===== config.mk =====
export PLATFORM = ihp-sg13g2
export DESIGN_NAME = swd_target_seq_monitor
export DESIGN_NICKNAME = d
export VERILOG_FILES = /design/src/rtl/swd_pkg.sv /design/src/rtl/swd_run_counter.sv /design/src/rtl/swd_target_seq_monitor.sv
export SDC_FILE = /design/constraint.sdc
export NUM_CORES = 1
export LEC_CHECK = 0
export BUFFER_PORTS_ARGS = -buffer_cell sg13g2_buf_4
export CELL_PAD_IN_SITES_DETAIL_PLACEMENT = 0
export CELL_PAD_IN_SITES_GLOBAL_PLACEMENT = 1
export CORE_AREA = 22 22 137 94
export CTS_CLUSTER_DIAMETER = 200
export DETAILED_ROUTE_END_ITERATION = 10
export DIE_AREA = 0 0 159 116
export PLACE_DENSITY = 0.74
export SLEW_MARGIN = 20
export SYNTH_ARGS = -nofsm -noshare
export SYNTH_HDL_FRONTEND = slang
export SYNTH_SLANG_ARGS = --single-unit

===== constraint.sdc =====
create_clock -name sck -period 1.85 [get_ports sck]
set_input_delay 0.185 -clock sck [delete_from_list [all_inputs] [get_ports sck]]
set_output_delay 0.185 -clock sck [all_outputs]
set_load 0.02 [all_outputs]

===== src/rtl/swd_pkg.sv =====
// Shared SWD target definitions: monitor states, the line-reset length and
// the positions of the request-header bits (start bit = 0 ... park bit = 7).
package swd_pkg;

    typedef enum logic [2:0] {
        UNSYNC,
        LRST,
        IDLE,
        HDR,
        BUSY
    } swd_state_e;

    localparam int SWD_LINE_RESET_MIN = 50;

    localparam int HDR_START = 0;
    localparam int HDR_APNDP = 1;
    localparam int HDR_RNW   = 2;
    localparam int HDR_A2    = 3;
    localparam int HDR_A3    = 4;
    localparam int HDR_PAR   = 5;
    localparam int HDR_STOP  = 6;
    localparam int HDR_PARK  = 7;

endpackage


===== src/rtl/swd_run_counter.sv =====
// Saturating run-length counter: counts consecutive enabled samples equal to
// 'level' and flags the sample on which the run first reaches THRESH.
module swd_run_counter #(
    parameter int THRESH = 50,
    parameter int W      = $clog2(THRESH + 1)
) (
    input  logic         sck,
    input  logic         rst,
    input  logic         en,
    input  logic         din,
    input  logic         level,
    output logic [W-1:0] count,
    output logic         reached
);

    // Fires only on the THRESH-1 -> THRESH step, so a saturated run never re-fires.
    assign reached = en && (din == level) && (count == W'(THRESH - 1));

    // NOTE: sequential state is written with non-blocking assignments only;
    // blocking ones here would race against every other clocked reader.
    always_ff @(posedge sck or posedge rst) begin
        if (rst) begin
            count <= '0;
        end else if (en) begin
            if (din != level) begin
                count <= '0;
            end else if (count != W'(THRESH)) begin
                count <= count + 1'b1;
            end
        end
    end

endmodule


===== src/rtl/swd_target_seq_monitor.sv =====
// Target-side SWD sequence monitor: line-reset detection, idle-zero counting
// and request-header parsing on the sampled SWDIO stream.
module swd_target_seq_monitor
    import swd_pkg::*;
#(
    parameter int RESET_LEN = SWD_LINE_RESET_MIN,
    parameter int IDLE_W    = 8
) (
    input  logic              sck,
    input  logic              rst,
    input  logic              sample_en,
    input  logic              swdio_in,
    input  logic              hdr_done,
    output logic              line_reset,
    output logic              synced,
    output logic [IDLE_W-1:0] idle_cnt,
    output logic              hdr_valid,
    output logic              hdr_err,
    output logic              hdr_apndp,
    output logic              hdr_rnw,
    output logic [1:0]        hdr_addr
);

    localparam int RUN_W = $clog2(RESET_LEN + 1);

    swd_state_e        state, state_n;
    logic [2:0]        bit_idx, bit_idx_n;
    logic [5:0]        hdr_sr, hdr_sr_n;
    logic [IDLE_W-1:0] idle_n;
    logic              synced_n, hdr_valid_n, hdr_err_n, hdr_apndp_n, hdr_rnw_n;
    logic [1:0]        hdr_addr_n;
    logic              hdr_bad;
    logic [RUN_W-1:0]  ones_cnt;
    logic              ones_reached;
    logic              unused_ones_cnt;

    swd_run_counter #(
        .THRESH(RESET_LEN),
        .W     (RUN_W)
    ) u_ones_run (
        .sck    (sck),
        .rst    (rst),
        .en     (sample_en),
        .din    (swdio_in),
        .level  (1'b1),
        .count  (ones_cnt),
        .reached(ones_reached)
    );

    // Only the threshold pulse matters here; the run length itself is not consumed.
    assign unused_ones_cnt = ^ones_cnt;

    // Header bits 1..6 are shifted in LSB first, so bit i sits at hdr_sr[i-1] once park arrives.
    always_comb begin
        // NOTE: every variable of this block gets a default first, so no path infers a latch.
        state_n     = state;
        bit_idx_n   = bit_idx;
        hdr_sr_n    = hdr_sr;
        idle_n      = idle_cnt;
        synced_n    = synced;
        hdr_valid_n = 1'b0;
        hdr_err_n   = hdr_err;
        hdr_apndp_n = hdr_apndp;
        hdr_rnw_n   = hdr_rnw;
        hdr_addr_n  = hdr_addr;
        hdr_bad     = (hdr_sr[HDR_PAR-1] != ^hdr_sr[HDR_A3-1:HDR_APNDP-1])
                    | hdr_sr[HDR_STOP-1] | ~swdio_in;

        if (ones_reached) begin
            state_n   = LRST;
            synced_n  = 1'b1;
            idle_n    = '0;
            bit_idx_n = '0;
            hdr_sr_n  = '0;
        end else begin
            case (state)
                UNSYNC: ;
                LRST: begin
                    if (sample_en && !swdio_in) begin
                        state_n = IDLE;
                        idle_n  = IDLE_W'(1);
                    end
                end
                IDLE: begin
                    if (sample_en) begin
                        if (swdio_in) begin
                            state_n   = HDR;
                            bit_idx_n = 3'(HDR_APNDP);
                        end else if (idle_cnt != {IDLE_W{1'b1}}) begin
                            idle_n = idle_cnt + 1'b1;
                        end
                    end
                end
                HDR: begin
                    if (sample_en) begin
                        if (bit_idx == 3'(HDR_PARK)) begin
                            hdr_valid_n = 1'b1;
                            hdr_err_n   = hdr_bad;
                            hdr_apndp_n = hdr_sr[HDR_APNDP-1];
                            hdr_rnw_n   = hdr_sr[HDR_RNW-1];
                            hdr_addr_n  = {hdr_sr[HDR_A3-1], hdr_sr[HDR_A2-1]};
                            bit_idx_n   = '0;
                            hdr_sr_n    = '0;
                            state_n     = hdr_bad ? UNSYNC : BUSY;
                            synced_n    = ~hdr_bad;
                        end else begin
                            hdr_sr_n  = {swdio_in, hdr_sr[5:1]};
                            bit_idx_n = bit_idx + 3'd1;
                        end
                    end
                end
                BUSY: begin
                    if (hdr_done) begin
                        state_n = IDLE;
                        idle_n  = '0;
                    end
                end
                default: state_n = UNSYNC;
            endcase
        end
    end

    always_ff @(posedge sck or posedge rst) begin
        if (rst) begin
            state      <= UNSYNC;
            bit_idx    <= '0;
            hdr_sr     <= '0;
            idle_cnt   <= '0;
            synced     <= 1'b0;
            line_reset <= 1'b0;
            hdr_valid  <= 1'b0;
            hdr_err    <= 1'b0;
            hdr_apndp  <= 1'b0;
            hdr_rnw    <= 1'b0;
            hdr_addr   <= '0;
        end else begin
            state      <= state_n;
            bit_idx    <= bit_idx_n;
            hdr_sr     <= hdr_sr_n;
            idle_cnt   <= idle_n;
            synced     <= synced_n;
            line_reset <= ones_reached;
            hdr_valid  <= hdr_valid_n;
            hdr_err    <= hdr_err_n;
            hdr_apndp  <= hdr_apndp_n;
            hdr_rnw    <= hdr_rnw_n;
            hdr_addr   <= hdr_addr_n;
        end
    end

endmodule


# [Word-level counts from Yosys, hierarchy flattened]
# Cells that the tools add are included.
[word_totals] output_inout_bits=16 reg_bits=34 input_bits=5 word_cells=93
[op_classes] reduce_logical=18 n_bitwise=5 mux=36 n_addsub=3 eq_ne=19
[op_table] cell="8-bit 2-to-1 mux" n=6
[op_table] cell="3-bit 2-to-1 mux" n=13
[op_table] cell="6-bit 2-to-1 mux" n=6
[op_table] cell="3-bit inequality test (second input constant)" n=8
[op_table] cell="8-bit case mux with 3 select lines" n=1
[op_table] cell="3-bit case mux with 5 select lines" n=1
[op_table] cell="8-bit by 1-bit adder with 8-bit output (second input constant)" n=1
[op_table] cell="1-bit 2-to-1 mux" n=8
[op_table] cell="8-bit inequality test (second input constant)" n=1
[op_table] cell="4-bit AND reduction" n=2
[op_table] cell="7-bit AND reduction" n=1
[op_table] cell="6-bit by 1-bit adder with 6-bit output (second input constant)" n=1
[op_table] cell="3-bit by 2-bit equality test with 1-bit output (second input constant)" n=2
[op_table] cell="3-bit equality test (second input constant)" n=2
[op_table] cell="6-bit equality test (second input constant)" n=1
[op_table] cell="6-bit inequality test (second input constant)" n=1
[op_table] cell="3-bit case mux with 2 select lines" n=1
[op_table] cell="6-bit AND reduction" n=1
[op_table] cell="2-bit nonzero test" n=3
[op_table] cell="2-bit AND reduction" n=2
[op_table] cell="4-bit nonzero test" n=1
[op_table] cell="4-bit parity" n=1
[op_table] cell="3-bit by 1-bit adder with 3-bit output (second input constant)" n=1
[op_table] cell="3-bit by 1-bit equality test with 1-bit output (second input constant)" n=1
[op_table] cell="10 further kinds" n=15

# [Depth between registers and ports, before layout]
# Gate-level depths: netlist of run 1.
[depth] word_depth=9 ltp_mapped=8 depth_no_buf=6

# [By module]
# Synthesis of run 1 repeated with hierarchy kept, for this count alone.
[unflattened] hier_cells=195 area_unflattened_um2=3221.9
[modules_own_cells] mod="swd_target_seq_monitor" seq_area_each_um2=1371.7 area_per_inst_um2=2585.0 instances=1 cells_each=154
[modules_own_cells] mod="swd_run_counter" seq_area_each_um2=293.9 area_per_inst_um2=636.9 instances=1 cells_each=41

# [Least setup slack after synthesis of run 1]
# Ideal clock, no wire load.
[synth_timing] path_type="reg2reg" from="reg u_ones_run.count[0]" to="reg hdr_apndp" arrival_ps=928 n_path_buf=1 setup_ps=123 synth_period_minus_slack_ps=1052 t_required_ps=1727 path_stages_with_launch=6 path_slack_ps=798 path_cell_list="dfrbpq_1 > nor2b_1 > nand4_1 > buf_4 > nand2_2 > mux2_2"
[synth_via] elab_chain_len=4
[synth_lines] item="from (decl)" line_no="swd_run_counter.sv:12" rtl="output logic [W-1:0] count,"
[synth_lines] item="from (signal assigned)" line_no="swd_run_counter.sv:28" rtl="count <= count + 1'b1;"
[synth_lines] item="6-bit equality test" line_no="swd_run_counter.sv:17" rtl="assign reached = en && (din == level) && (count == W'(THRESH - 1));"
[synth_lines] item="1-bit logical AND" line_no="swd_run_counter.sv:17"
[synth_lines] item="1-bit inverter (no line)"
[synth_lines] item="4-bit AND reduction (no line)"
[synth_lines] item="to (signal assigned)" line_no="swd_target_seq_monitor.sv:145" rtl="hdr_apndp <= hdr_apndp_n;"
[synth_lines] item="to (decl)" line_no="swd_target_seq_monitor.sv:19" rtl="output logic hdr_apndp,"
# No other way between the ends.
# A chain may end at the register's enable or synchronous reset.

# [Worst setup path after layout of run 1]
[layout_timing] from="reg u_ones_run.count[0]" to="reg idle_cnt[5]"
[layout_via] elab_chain_len=4 elab_cells_between_ends=10 cone_classes="eq/ne (6); mux (1); reduce/logical (3)"
[layout_lines] item="6-bit equality test (*)" line_no="swd_run_counter.sv:17"
[layout_lines] item="1-bit logical AND (*)" line_no="swd_run_counter.sv:17"
[layout_lines] item="3-bit inequality test (no line) or 4-bit nonzero test (tied branches)"
[layout_lines] item="6-bit AND reduction (no line)"
[layout_lines] item="to (signal assigned)" line_no="swd_target_seq_monitor.sv:140" rtl="idle_cnt <= idle_n;"
[layout_lines] item="to (decl)" line_no="swd_target_seq_monitor.sv:16" rtl="output logic [IDLE_W-1:0] idle_cnt,"
# Mark *: on every way between the ends. The rest lies on a longest branch, timed or not.

==> results of run 1 <==
critical path, stage by stage, from the launching register on:
cell and delay [ns]:
dfrbpq_1 0.26, nor2b_1 0.16, nand4_1 0.34, inv_2 0.13, buf_1 0.19, nor3_1 0.08
a22oi_1 0.09, o21ai_1 0.05
kinds of logic (layout without fill, tap and decap cells):
| kind of cell | count (synthesis) | count (layout) | synth area share |
|---|---|---|---|
| XOR/XNOR | 4 | 4 | 0.0168 |
| flip-flops | 34 | 34 | 0.482 |
| multiplexers | 1 | 1 | 0.00578 |
| buffers and inverters | 30 | 72 | 0.0694 |
| AO/OA/AOI/OAI | 63 | 63 | 0.174 |
| AND/OR/NAND/NOR | 91 | 91 | 0.251 |
report_power, final:
group | total [mW] | internal, mW | switching [mW]
sequential | 1.30 | 1.20 | 0.106
combinational | 0.586 | 0.244 | 0.342
clock | 0.367 | 0.188 | 0.179
sequential cells by signal, indices dropped and copies added, names as in the netlist:
signal	flops
idle_cnt	8
synced	1
hdr_err	1
hdr_addr	2
bit_idx	3
hdr_valid	1
u_ones_run.count	6
hdr_rnw	1
hdr_sr	6
line_reset	1
state	3
hdr_apndp	1
placed cells by master, fill, tap and decap left out:
| cell | Yosys | final |
|---|---|---|
| dfrbpq_1 | 34 | 34 |
| nand4_1 | 4 | 4 |
| nor3_2 | 1 | 1 |
| nor2b_1 | 6 | 6 |
| o21ai_1 | 35 | 35 |
| nand3b_1 | 3 | 3 |
| nand2_1 | 22 | 22 |
| a22oi_1 | 6 | 6 |
| nor4_1 | 3 | 3 |
| mux2_2 | 1 | 1 |
| nand2b_2 | 2 | 2 |
| buf_4 | 4 | 29 |
| xnor2_1 | 4 | 4 |
| a21o_1 | 4 | 4 |
| nor4_2 | 2 | 2 |
| nor3_1 | 10 | 10 |
| nand2_2 | 1 | 1 |
| nand3_1 | 10 | 10 |
| nor2_1 | 7 | 7 |
| inv_1 | 22 | 28 |
| and2_1 | 7 | 7 |
| and4_1 | 3 | 3 |
| a21oi_2 | 1 | 1 |
| nor2b_2 | 1 | 1 |
| buf_1 | 1 | 14 |
| inv_2 | 1 | 1 |
| nand2b_1 | 8 | 8 |
| or4_1 | 1 | 1 |
| a21oi_1 | 17 | 17 |
layer usage:
| metal | GRT usage | routed length (µm) | vias to the layer above |
|---|---|---|---|
| Metal5 | 0 | 0 | - |
| Metal4 | 0 | 47 | 0 |
| Metal3 | 0.0929 | 3290 | 17 |
| Metal2 | 0.0997 | 2820 | 725 |
| Metal1 | - | - | 879 |
per-stage QoR:
step           setup WS (ns)   util  cell area [µm²]  hold slack (ns)
3_5_place_dp           0.384  0.478             3730            0.281
3_3_place_gp           0.421  0.478             3730            0.276
2_1_floorplan          0.798      -             3450            0.280
4_1_cts                0.420  0.499             3900            0.113
6_report               0.416  0.499             3900            0.123
5_1_grt                0.286  0.499             3900            0.109
worst min path at each step:
stage	from	end	slack, ns
2_1_floorplan	hdr_sr[2]$_DFFE_PP0P_	hdr_sr[2]$_DFFE_PP0P_	0.28
3_3_place_gp	hdr_rnw$_DFFE_PP0P_	hdr_rnw$_DFFE_PP0P_	0.28
3_5_place_dp	hdr_rnw$_DFFE_PP0P_	hdr_rnw$_DFFE_PP0P_	0.28
4_1_cts	sample_en	u_ones_run.count[0]$_DFFE_PP0P_	0.11
5_1_grt	sample_en	u_ones_run.count[0]$_DFFE_PP0P_	0.11
6_report	sample_en	u_ones_run.count[0]$_DFFE_PP0P_	0.12
cell type report:
cell class	count	area (µm²)
Sequential cell	34	1670
Clock inverter	6	32.7
Fill cell	452	3910
Clock buffer	9	131
Inverter	23	127
Timing Repair Buffer	34	392
Multi-Input combinational cell	159	1550
==> summary.md, run 1 <==
| Metric | Value |
|---|---|
| Status | `finished clean` |
| CTS tree | `built` |
| CP arrival | `1.55 ns` |
| Crit Path Max Fanout | `8` |
| Most area-hungry cell type in the Yosys netlist | `dfrbpq_1` |
| Largest net degree at the start of global routing | `9` |
| Synth warn | `1` |
| Post-synthesis sequential area ratio | `0.482` |
| Fraction of layout instances using a drive strength above 1 | `0.147` |
| Antenna diodes | `0` |
| Later-pin clock latency in the skew report | `0.23 ns` |
| Core area | `slightly below 8000 µm²` |
| Num CTS Buffers | `9` |
| Nets | `between 200 and 300` |
| P per Cell Area | `between 500 and 600 nW/µm²` |
| Number of port buffers | `20` |
| Post-route setup TNS | `0 ns` |
| Main flop type after synthesis | `dfrbpq_1` |
| Die Area | `18400 µm²` |
| Max_slew headroom | `0.860` |
| Die height | `roughly 120 µm` |
| RSZ-0062 raised after global routing | `no` |
| CP endpoint kind | `register` |
| Slew Limit Fails | `0` |
| Synthesized Nets | `228` |
| Clock Skew | `around 0.0035 ns` |
| First-pass DRT Iterations | `4` |
| Min cycle time layout | `between 1 and 1.5 ns` |
| Leak pwr | `about 260 nW` |
| CTS Sinks | `34` |
| Reg2reg setup slack | `a little over 0.4 ns` |
| First DRT Iteration DRCs | `between 70 and 80` |
| Vias/cell | `about 6.1` |
| Worst-margin pin slew | `~0.35 ns` |
| # setup viols final | `0` |
| Reg-to-reg endpoint | `idle_cnt[5]$_DFFE_PP0P_` |
| VDD IR max | `approximately 5 mV` |
| PostCTS Resize Cnt | `0` |
| Number of post-CTS setup repair buffers | `0` |
| Initial antenna violation count | `0` |
| Kind of critical path | `reg2reg` |
| F_max | `~700 MHz` |
| Yosys reg bits | `34` |
| CTS max path bufs | `2` |
| Top cells by area, synth | `dfrbpq_1 (48%), o21ai_1 (9.2%), nand2_1 (4.6%)` |
| HP Class | `in2reg` |
| Post-route insts no fill | `roughly 270` |
| Worst setup path end | `idle_cnt[5]$_DFFE_PP0P_` |
| WL/cell | `approximately 23 µm` |
| Synthesized area per cell | `roughly 15 µm²` |
| # IOs | `21` |
| Cells after synthesis | `around 220` |
| Most frequent cells after synthesis | `o21ai_1 (35), dfrbpq_1 (34), inv_1 (22), nand2_1 (22), a21oi_1 (17)` |
| Layout Area Growth over Synthesis | `12.8%` |
| Worst Reg-to-Reg Cells | `7` |
| Yosys top cell area share | `0.482` |
| Routed wire length | `6160 µm` |
| Final period util | `0.775` |
| Critical Path RT | `1.96 ns` |
| Max-cap viol count | `0` |
| H-tree depth | `3` |
| Reg-to-reg startpoint | `u_ones_run.count[0]$_DFFE_PP0P_` |
| Grt total ovfl | `0` |
| Via count of the first global-routing pass | `roughly 1700` |
| Critical path launch point | `u_ones_run.count[0]$_DFFE_PP0P_` |
| N_taps | `0` |
| Max-fanout violation count | `0` |
| Clock root buffer | `buf_4` |
| Worst Hold Depth | `2` |
| Gpl congestion | `just under 0.5` |
| Final hold violation count | `0` |
| Initial Util | `0.442` |
| Placed cells | `250` |
| Post-route ant nets | `0` |
| Vias | `around 1600` |
| GRT Util Overall | `0.0481` |
| Post-Syn Area | `3450 µm²` |
| DRC | `0` |
| HPWL after detailed placement | `4570 µm` |
| Worst setup SP type | `register` |
| Top-count cell post-synth | `o21ai_1` |
| Chip width | `159 µm` |
| # rows | `18` |
| Global-route wire length before repair | `about 10000 µm` |
| Clk slew on worst S/H paths | `roughly 0.040 ns` |
| CTS Hold Buffers Added | `0` |
| Tot Pwr | `2.26 mW` |
| Count of different cell masters after synthesis | `30` |
No activity file was read; power rests on OpenSTA's default activity.
==> inputs of run 2 (changes only) <==
--- a/config.mk
+++ b/config.mk
@@ -5,14 +5,15 @@
 export SDC_FILE = /design/constraint.sdc
 export NUM_CORES = 1
 export LEC_CHECK = 0
+export ABC_AREA = 1
 export BUFFER_PORTS_ARGS = -buffer_cell sg13g2_buf_4
 export CELL_PAD_IN_SITES_DETAIL_PLACEMENT = 0
 export CELL_PAD_IN_SITES_GLOBAL_PLACEMENT = 1
-export CORE_AREA = 22 22 137 94
+export CORE_AREA = 22 22 134 93
 export CTS_CLUSTER_DIAMETER = 200
 export DETAILED_ROUTE_END_ITERATION = 10
-export DIE_AREA = 0 0 159 116
-export PLACE_DENSITY = 0.74
+export DIE_AREA = 0 0 156 115
+export PLACE_DENSITY = 0.75
 export SLEW_MARGIN = 20
 export SYNTH_ARGS = -nofsm -noshare
 export SYNTH_HDL_FRONTEND = slang
==> constraint.sdc (replaced) <==
create_clock -name sck -period 1.4 [get_ports sck]
set_input_delay 0.14 -clock sck [delete_from_list [all_inputs] [get_ports sck]]
set_output_delay 0.14 -clock sck [all_outputs]
set_load 0.02 [all_outputs]
==> summary.md, run 2 <==
| Metric | Value |
|---|---|
| Status | `finished clean` |
| Max_slew headroom | `0.893 (+0.0333)` |
| Worst setup SP type | `register` |
| Reg2reg setup slack | `0.10 ns (-0.31 ns)` |
| Fraction of layout instances using a drive strength above 1 | `0.195 (+0.0483)` |
| HPWL after detailed placement | `4170 µm (-8.7%)` |
| Reg-to-reg startpoint | `u_ones_run.count[4]$_DFFE_PP0P_` |
| # IOs | `21 (unchanged)` |
| Largest net degree at the start of global routing | `9 (unchanged)` |
| Synth warn | `1 (unchanged)` |
| Clock root buffer | `buf_4` |
| Cells after synthesis | `220 (-1.3%)` |
| Placed Area | `3630 µm² (-2.7%)` |
| Number of port buffers | `20 (unchanged)` |
| Worst hold start | `swdio_in` |
| Number of post-CTS setup repair buffers | `0 (unchanged)` |
| Critical path launch point | `u_ones_run.count[4]$_DFFE_PP0P_` |
| CTS Hold Buffers Added | `0 (unchanged)` |
| Die Area | `17900 µm² (-2.7%)` |
| Most area-hungry cell type in the Yosys netlist | `dfrbpq_1` |
| Top cells by area, synth | `dfrbpq_1 (51%), nand2_1 (9.1%), nand3_1 (5.5%)` |
| Clock Skew | `0.00478 ns (+0.00128 ns)` |
| Final period util | `0.926 (+0.151)` |
| P per Cell Area | `840 nW/µm² (+45%)` |
| VDD IR max | `10.4 mV (+100%)` |
| Worst Reg-to-Reg Cells | `9 (+2)` |
| Synthesized Nets | `225 (-1.3%)` |
| Most flop-heavy register | `idle_cnt` |
| Critical Path RT | `1.48 ns (-0.48 ns)` |
| Internal | `2.31 mW (+42%)` |
| # setup viols final | `0 (unchanged)` |
| WHS Endpoint | `hdr_sr[5]$_DFFE_PP0P_` |
| Min Hold Slack | `0.124 ns (+0.00101 ns)` |
| Post-route setup TNS | `0 ns (unchanged)` |
| Commonest non-fill, non-tap cell in the layout | `nand2_1` |
| F_max | `771 MHz (+11%)` |
| Vias/cell | `5.64 (-7.9%)` |
| Top-count cell post-synth | `nand2_1` |
| CTS tree | `built` |
| Worst-margin pin slew | `0.268 ns (-0.0834 ns)` |
| H-tree depth | `3 (unchanged)` |
| Synthesized area per cell | `14.9 µm² (-3.8%)` |
| Switch Pwr | `879 µW (+40%)` |
| N_taps | `0 (unchanged)` |
| Later-pin clock latency in the skew report | `0.22 ns (about the same)` |
| Worst Hold Depth | `3 (+1)` |
| Initial antenna violation count | `0 (unchanged)` |
| Post-route ant nets | `0 (unchanged)` |
| Reg-to-reg endpoint | `state[0]$_DFFE_PP0P_` |
| HP Class | `in2reg` |
| Post-Syn Area | `3280 µm² (-5.1%)` |
| Tot Pwr | `3.19 mW (+41%)` |
| # rows | `18 (unchanged)` |
| Crit Path Max Fanout | `7 (-1)` |
| Comb power frac | `0.280 (+0.020)` |
| Crit-path cells | `inv_2 -> nor4_2 -> nand2_2 -> buf_2 -> nand2_1 -> nand3_1 -> nor2_2 -> nand2_1 -> o21ai_1` |
| First DRT Iteration DRCs | `53 (-27%)` |
| Count of different cell masters after synthesis | `27 (-10%)` |
| CTS max path bufs | `2 (unchanged)` |
| Max reg flops | `8 (unchanged)` |
| Min cycle time layout | `1.30 ns (-0.138 ns)` |
| RSZ-0062 raised after global routing | `no` |
| Most frequent cells after synthesis | `nand2_1 (41), dfrbpq_1 (34), inv_1 (26)` |
| Largest stage delay, worst path | `0.20 ns (-0.14 ns)` |
| Flop pwr share | `0.570 (-0.008)` |
| Reg area | `1670 µm² (unchanged)` |
| Yosys reg bits | `34 (unchanged)` |
| Switching Fraction | `0.275 (-0.00227)` |
| Main flop type after synthesis | `dfrbpq_1` |
| CP endpoint kind | `register` |
| Yosys top cell area share | `0.508 (+0.0259)` |
| Die height | `115 µm (-0.86%)` |
| Core area | `7610 µm² (-2.5%)` |
| DRC | `0 (unchanged)` |
| Leak pwr | `257 nW (-2.6%)` |
| Most frequent cells in the layout | `nand2_1 (41), dfrbpq_1 (34), inv_1 (32)` |
| WL/cell | `20.4 µm (-12%)` |
| GRT Util Overall | `0.0455 (-0.00257)` |
| First-pass DRT Iterations | `4 (unchanged)` |
| Multi-input gate area | `1380 µm² (-11%)` |
| Max-cap viol count | `0 (unchanged)` |
| Gate family responsible for the most delay along the worst path | `simple AND/OR/NAND/NOR gates` |
| Num CTS Buffers | `9 (unchanged)` |
| Kind of critical path | `reg2reg` |
| Nets | `267 (+0.38%)` |
| Layout Area Growth over Synthesis | `15.9%` |
| FILL cells | `443 (-2.0%)` |
| Antenna diodes | `0 (unchanged)` |
| Largest regs | `idle_cnt x8, hdr_sr x6, u_ones_run.count x6` |
| Clk pwr share | `0.150 (-0.012)` |
| Max-fanout violation count | `0 (unchanged)` |
| Slew Limit Fails | `0 (unchanged)` |
| CP arrival | `1.38 ns (-0.17 ns)` |
| Global-route wire length before repair | `8950 µm (-10%)` |
| Gpl congestion | `0.464 (-4.8%)` |
| Routed wire length | `5430 µm (-12%)` |
| Vias | `1499 (-7.5%)` |
| Finished Cell Area | `3800 µm² (-2.5%)` |
| Final hold violation count | `0 (unchanged)` |
| Via count of the first global-routing pass | `1559 (-8.8%)` |
| CP most frequent cell | `nand2_1` |
| Post-synthesis sequential area ratio | `0.508 (+0.0259)` |
| Grt total ovfl | `0 (unchanged)` |
| Clk slew on worst S/H paths | `0.04 ns (about the same)` |
| CP max-delay cell | `dfrbpq_1` |
| Initial Util | `0.431 (-0.0117)` |
| CTS Sinks | `34 (unchanged)` |
| Chip width | `156 µm (-1.9%)` |
| WP buf/inv | `2 (unchanged)` |
## run 2: cell count changes after synthesis, moves of 4 or more
cell and delta:
nand2_2 +5, a22oi_1 -5, and2_1 -6, inv_2 +4, nand2b_1 -8, nand2_1 +19
o21ai_1 -19, nor2_1 +13, inv_1 +4, nand3_1 +10
## run 2: worst max path at each step
stage               cells past startpoint                 endpoint  slack (ns)
CTS                                     9     state[0]$_DFFE_PP0P_        0.10
floorplan                               8  idle_cnt[7]$_DFFE_PP0P_        0.29
finish                                  9     state[0]$_DFFE_PP0P_        0.10
global placement                       10     state[0]$_DFFE_PP0P_         0.1
global route                            9     state[1]$_DFFE_PP0P_       0.004
detailed placement                     10     state[0]$_DFFE_PP0P_        0.11
## run 2: per-layer routing
metal,share of wire,vias to the layer above,routed length [µm],global-route usage
Metal4,0.018,0,98,0
Metal3,0.51,20,2780,0.0858
Metal5,0,-,0,0
Metal2,0.47,653,2550,0.0975
Metal1,-,826,-,-
## run 2: final cells by class
| type | count | area share |
|---|---|---|
| Clock inverter | 6 | 0.00860 |
| Multi-Input combinational cell | 151 | 0.362 |
| Timing Repair Buffer | 34 | 0.107 |
| Clock buffer | 9 | 0.0344 |
| Sequential cell | 34 | 0.439 |
| Inverter | 32 | 0.0497 |
## run 2: worst min-delay path, cell delays in order
cell and delay, ns:
buf_4 0.08, nand2_1 0.04, o21ai_1 0.04
## run 2: per-stage QoR
step | utilization | worst slack (ns) | std cells
4_1_cts | 0.499 | 0.101 | 266
3_5_place_dp | 0.477 | 0.113 | 251
6_report | 0.499 | 0.104 | 266
2_1_floorplan | - | 0.287 | 220
5_1_grt | 0.499 | 0.00418 | 266
3_3_place_gp | 0.477 | 0.0951 | 251
## run 2: cells by family (layout without fill, tap and decap cells)
| logic type | after synthesis | after routing | share of synthesized area |
|---|---|---|---|
| AOI/OAI and AO/OA | 33 | 33 | 0.0941 |
| xor gates and xnor gates | 6 | 6 | 0.0266 |
| buffers and inverters | 35 | 81 | 0.0720 |
| DFF | 34 | 34 | 0.508 |
| muxes | 1 | 1 | 0.00554 |
| and+or+nand+nor | 111 | 111 | 0.293 |
## run 2: timing repair
action	in CTS	in global routing
endpoints found under the setup margin	0	2
resized for setup	0	1
hold endpoints to repair	0	0
## run 2: power groups by stage
| stage | logic, mW | registers, mW | clock network [mW] |
|---|---|---|---|
| finish | 0.894 | 1.82 | 0.478 |
| global route | 1.01 | 1.85 | 0.533 |
| CTS | 0.905 | 1.82 | 0.496 |
| detailed placement | 0.901 | 1.83 | 0 |
| global placement | 0.905 | 1.83 | 0 |
| floorplan | 0.594 | 1.86 | 0 |
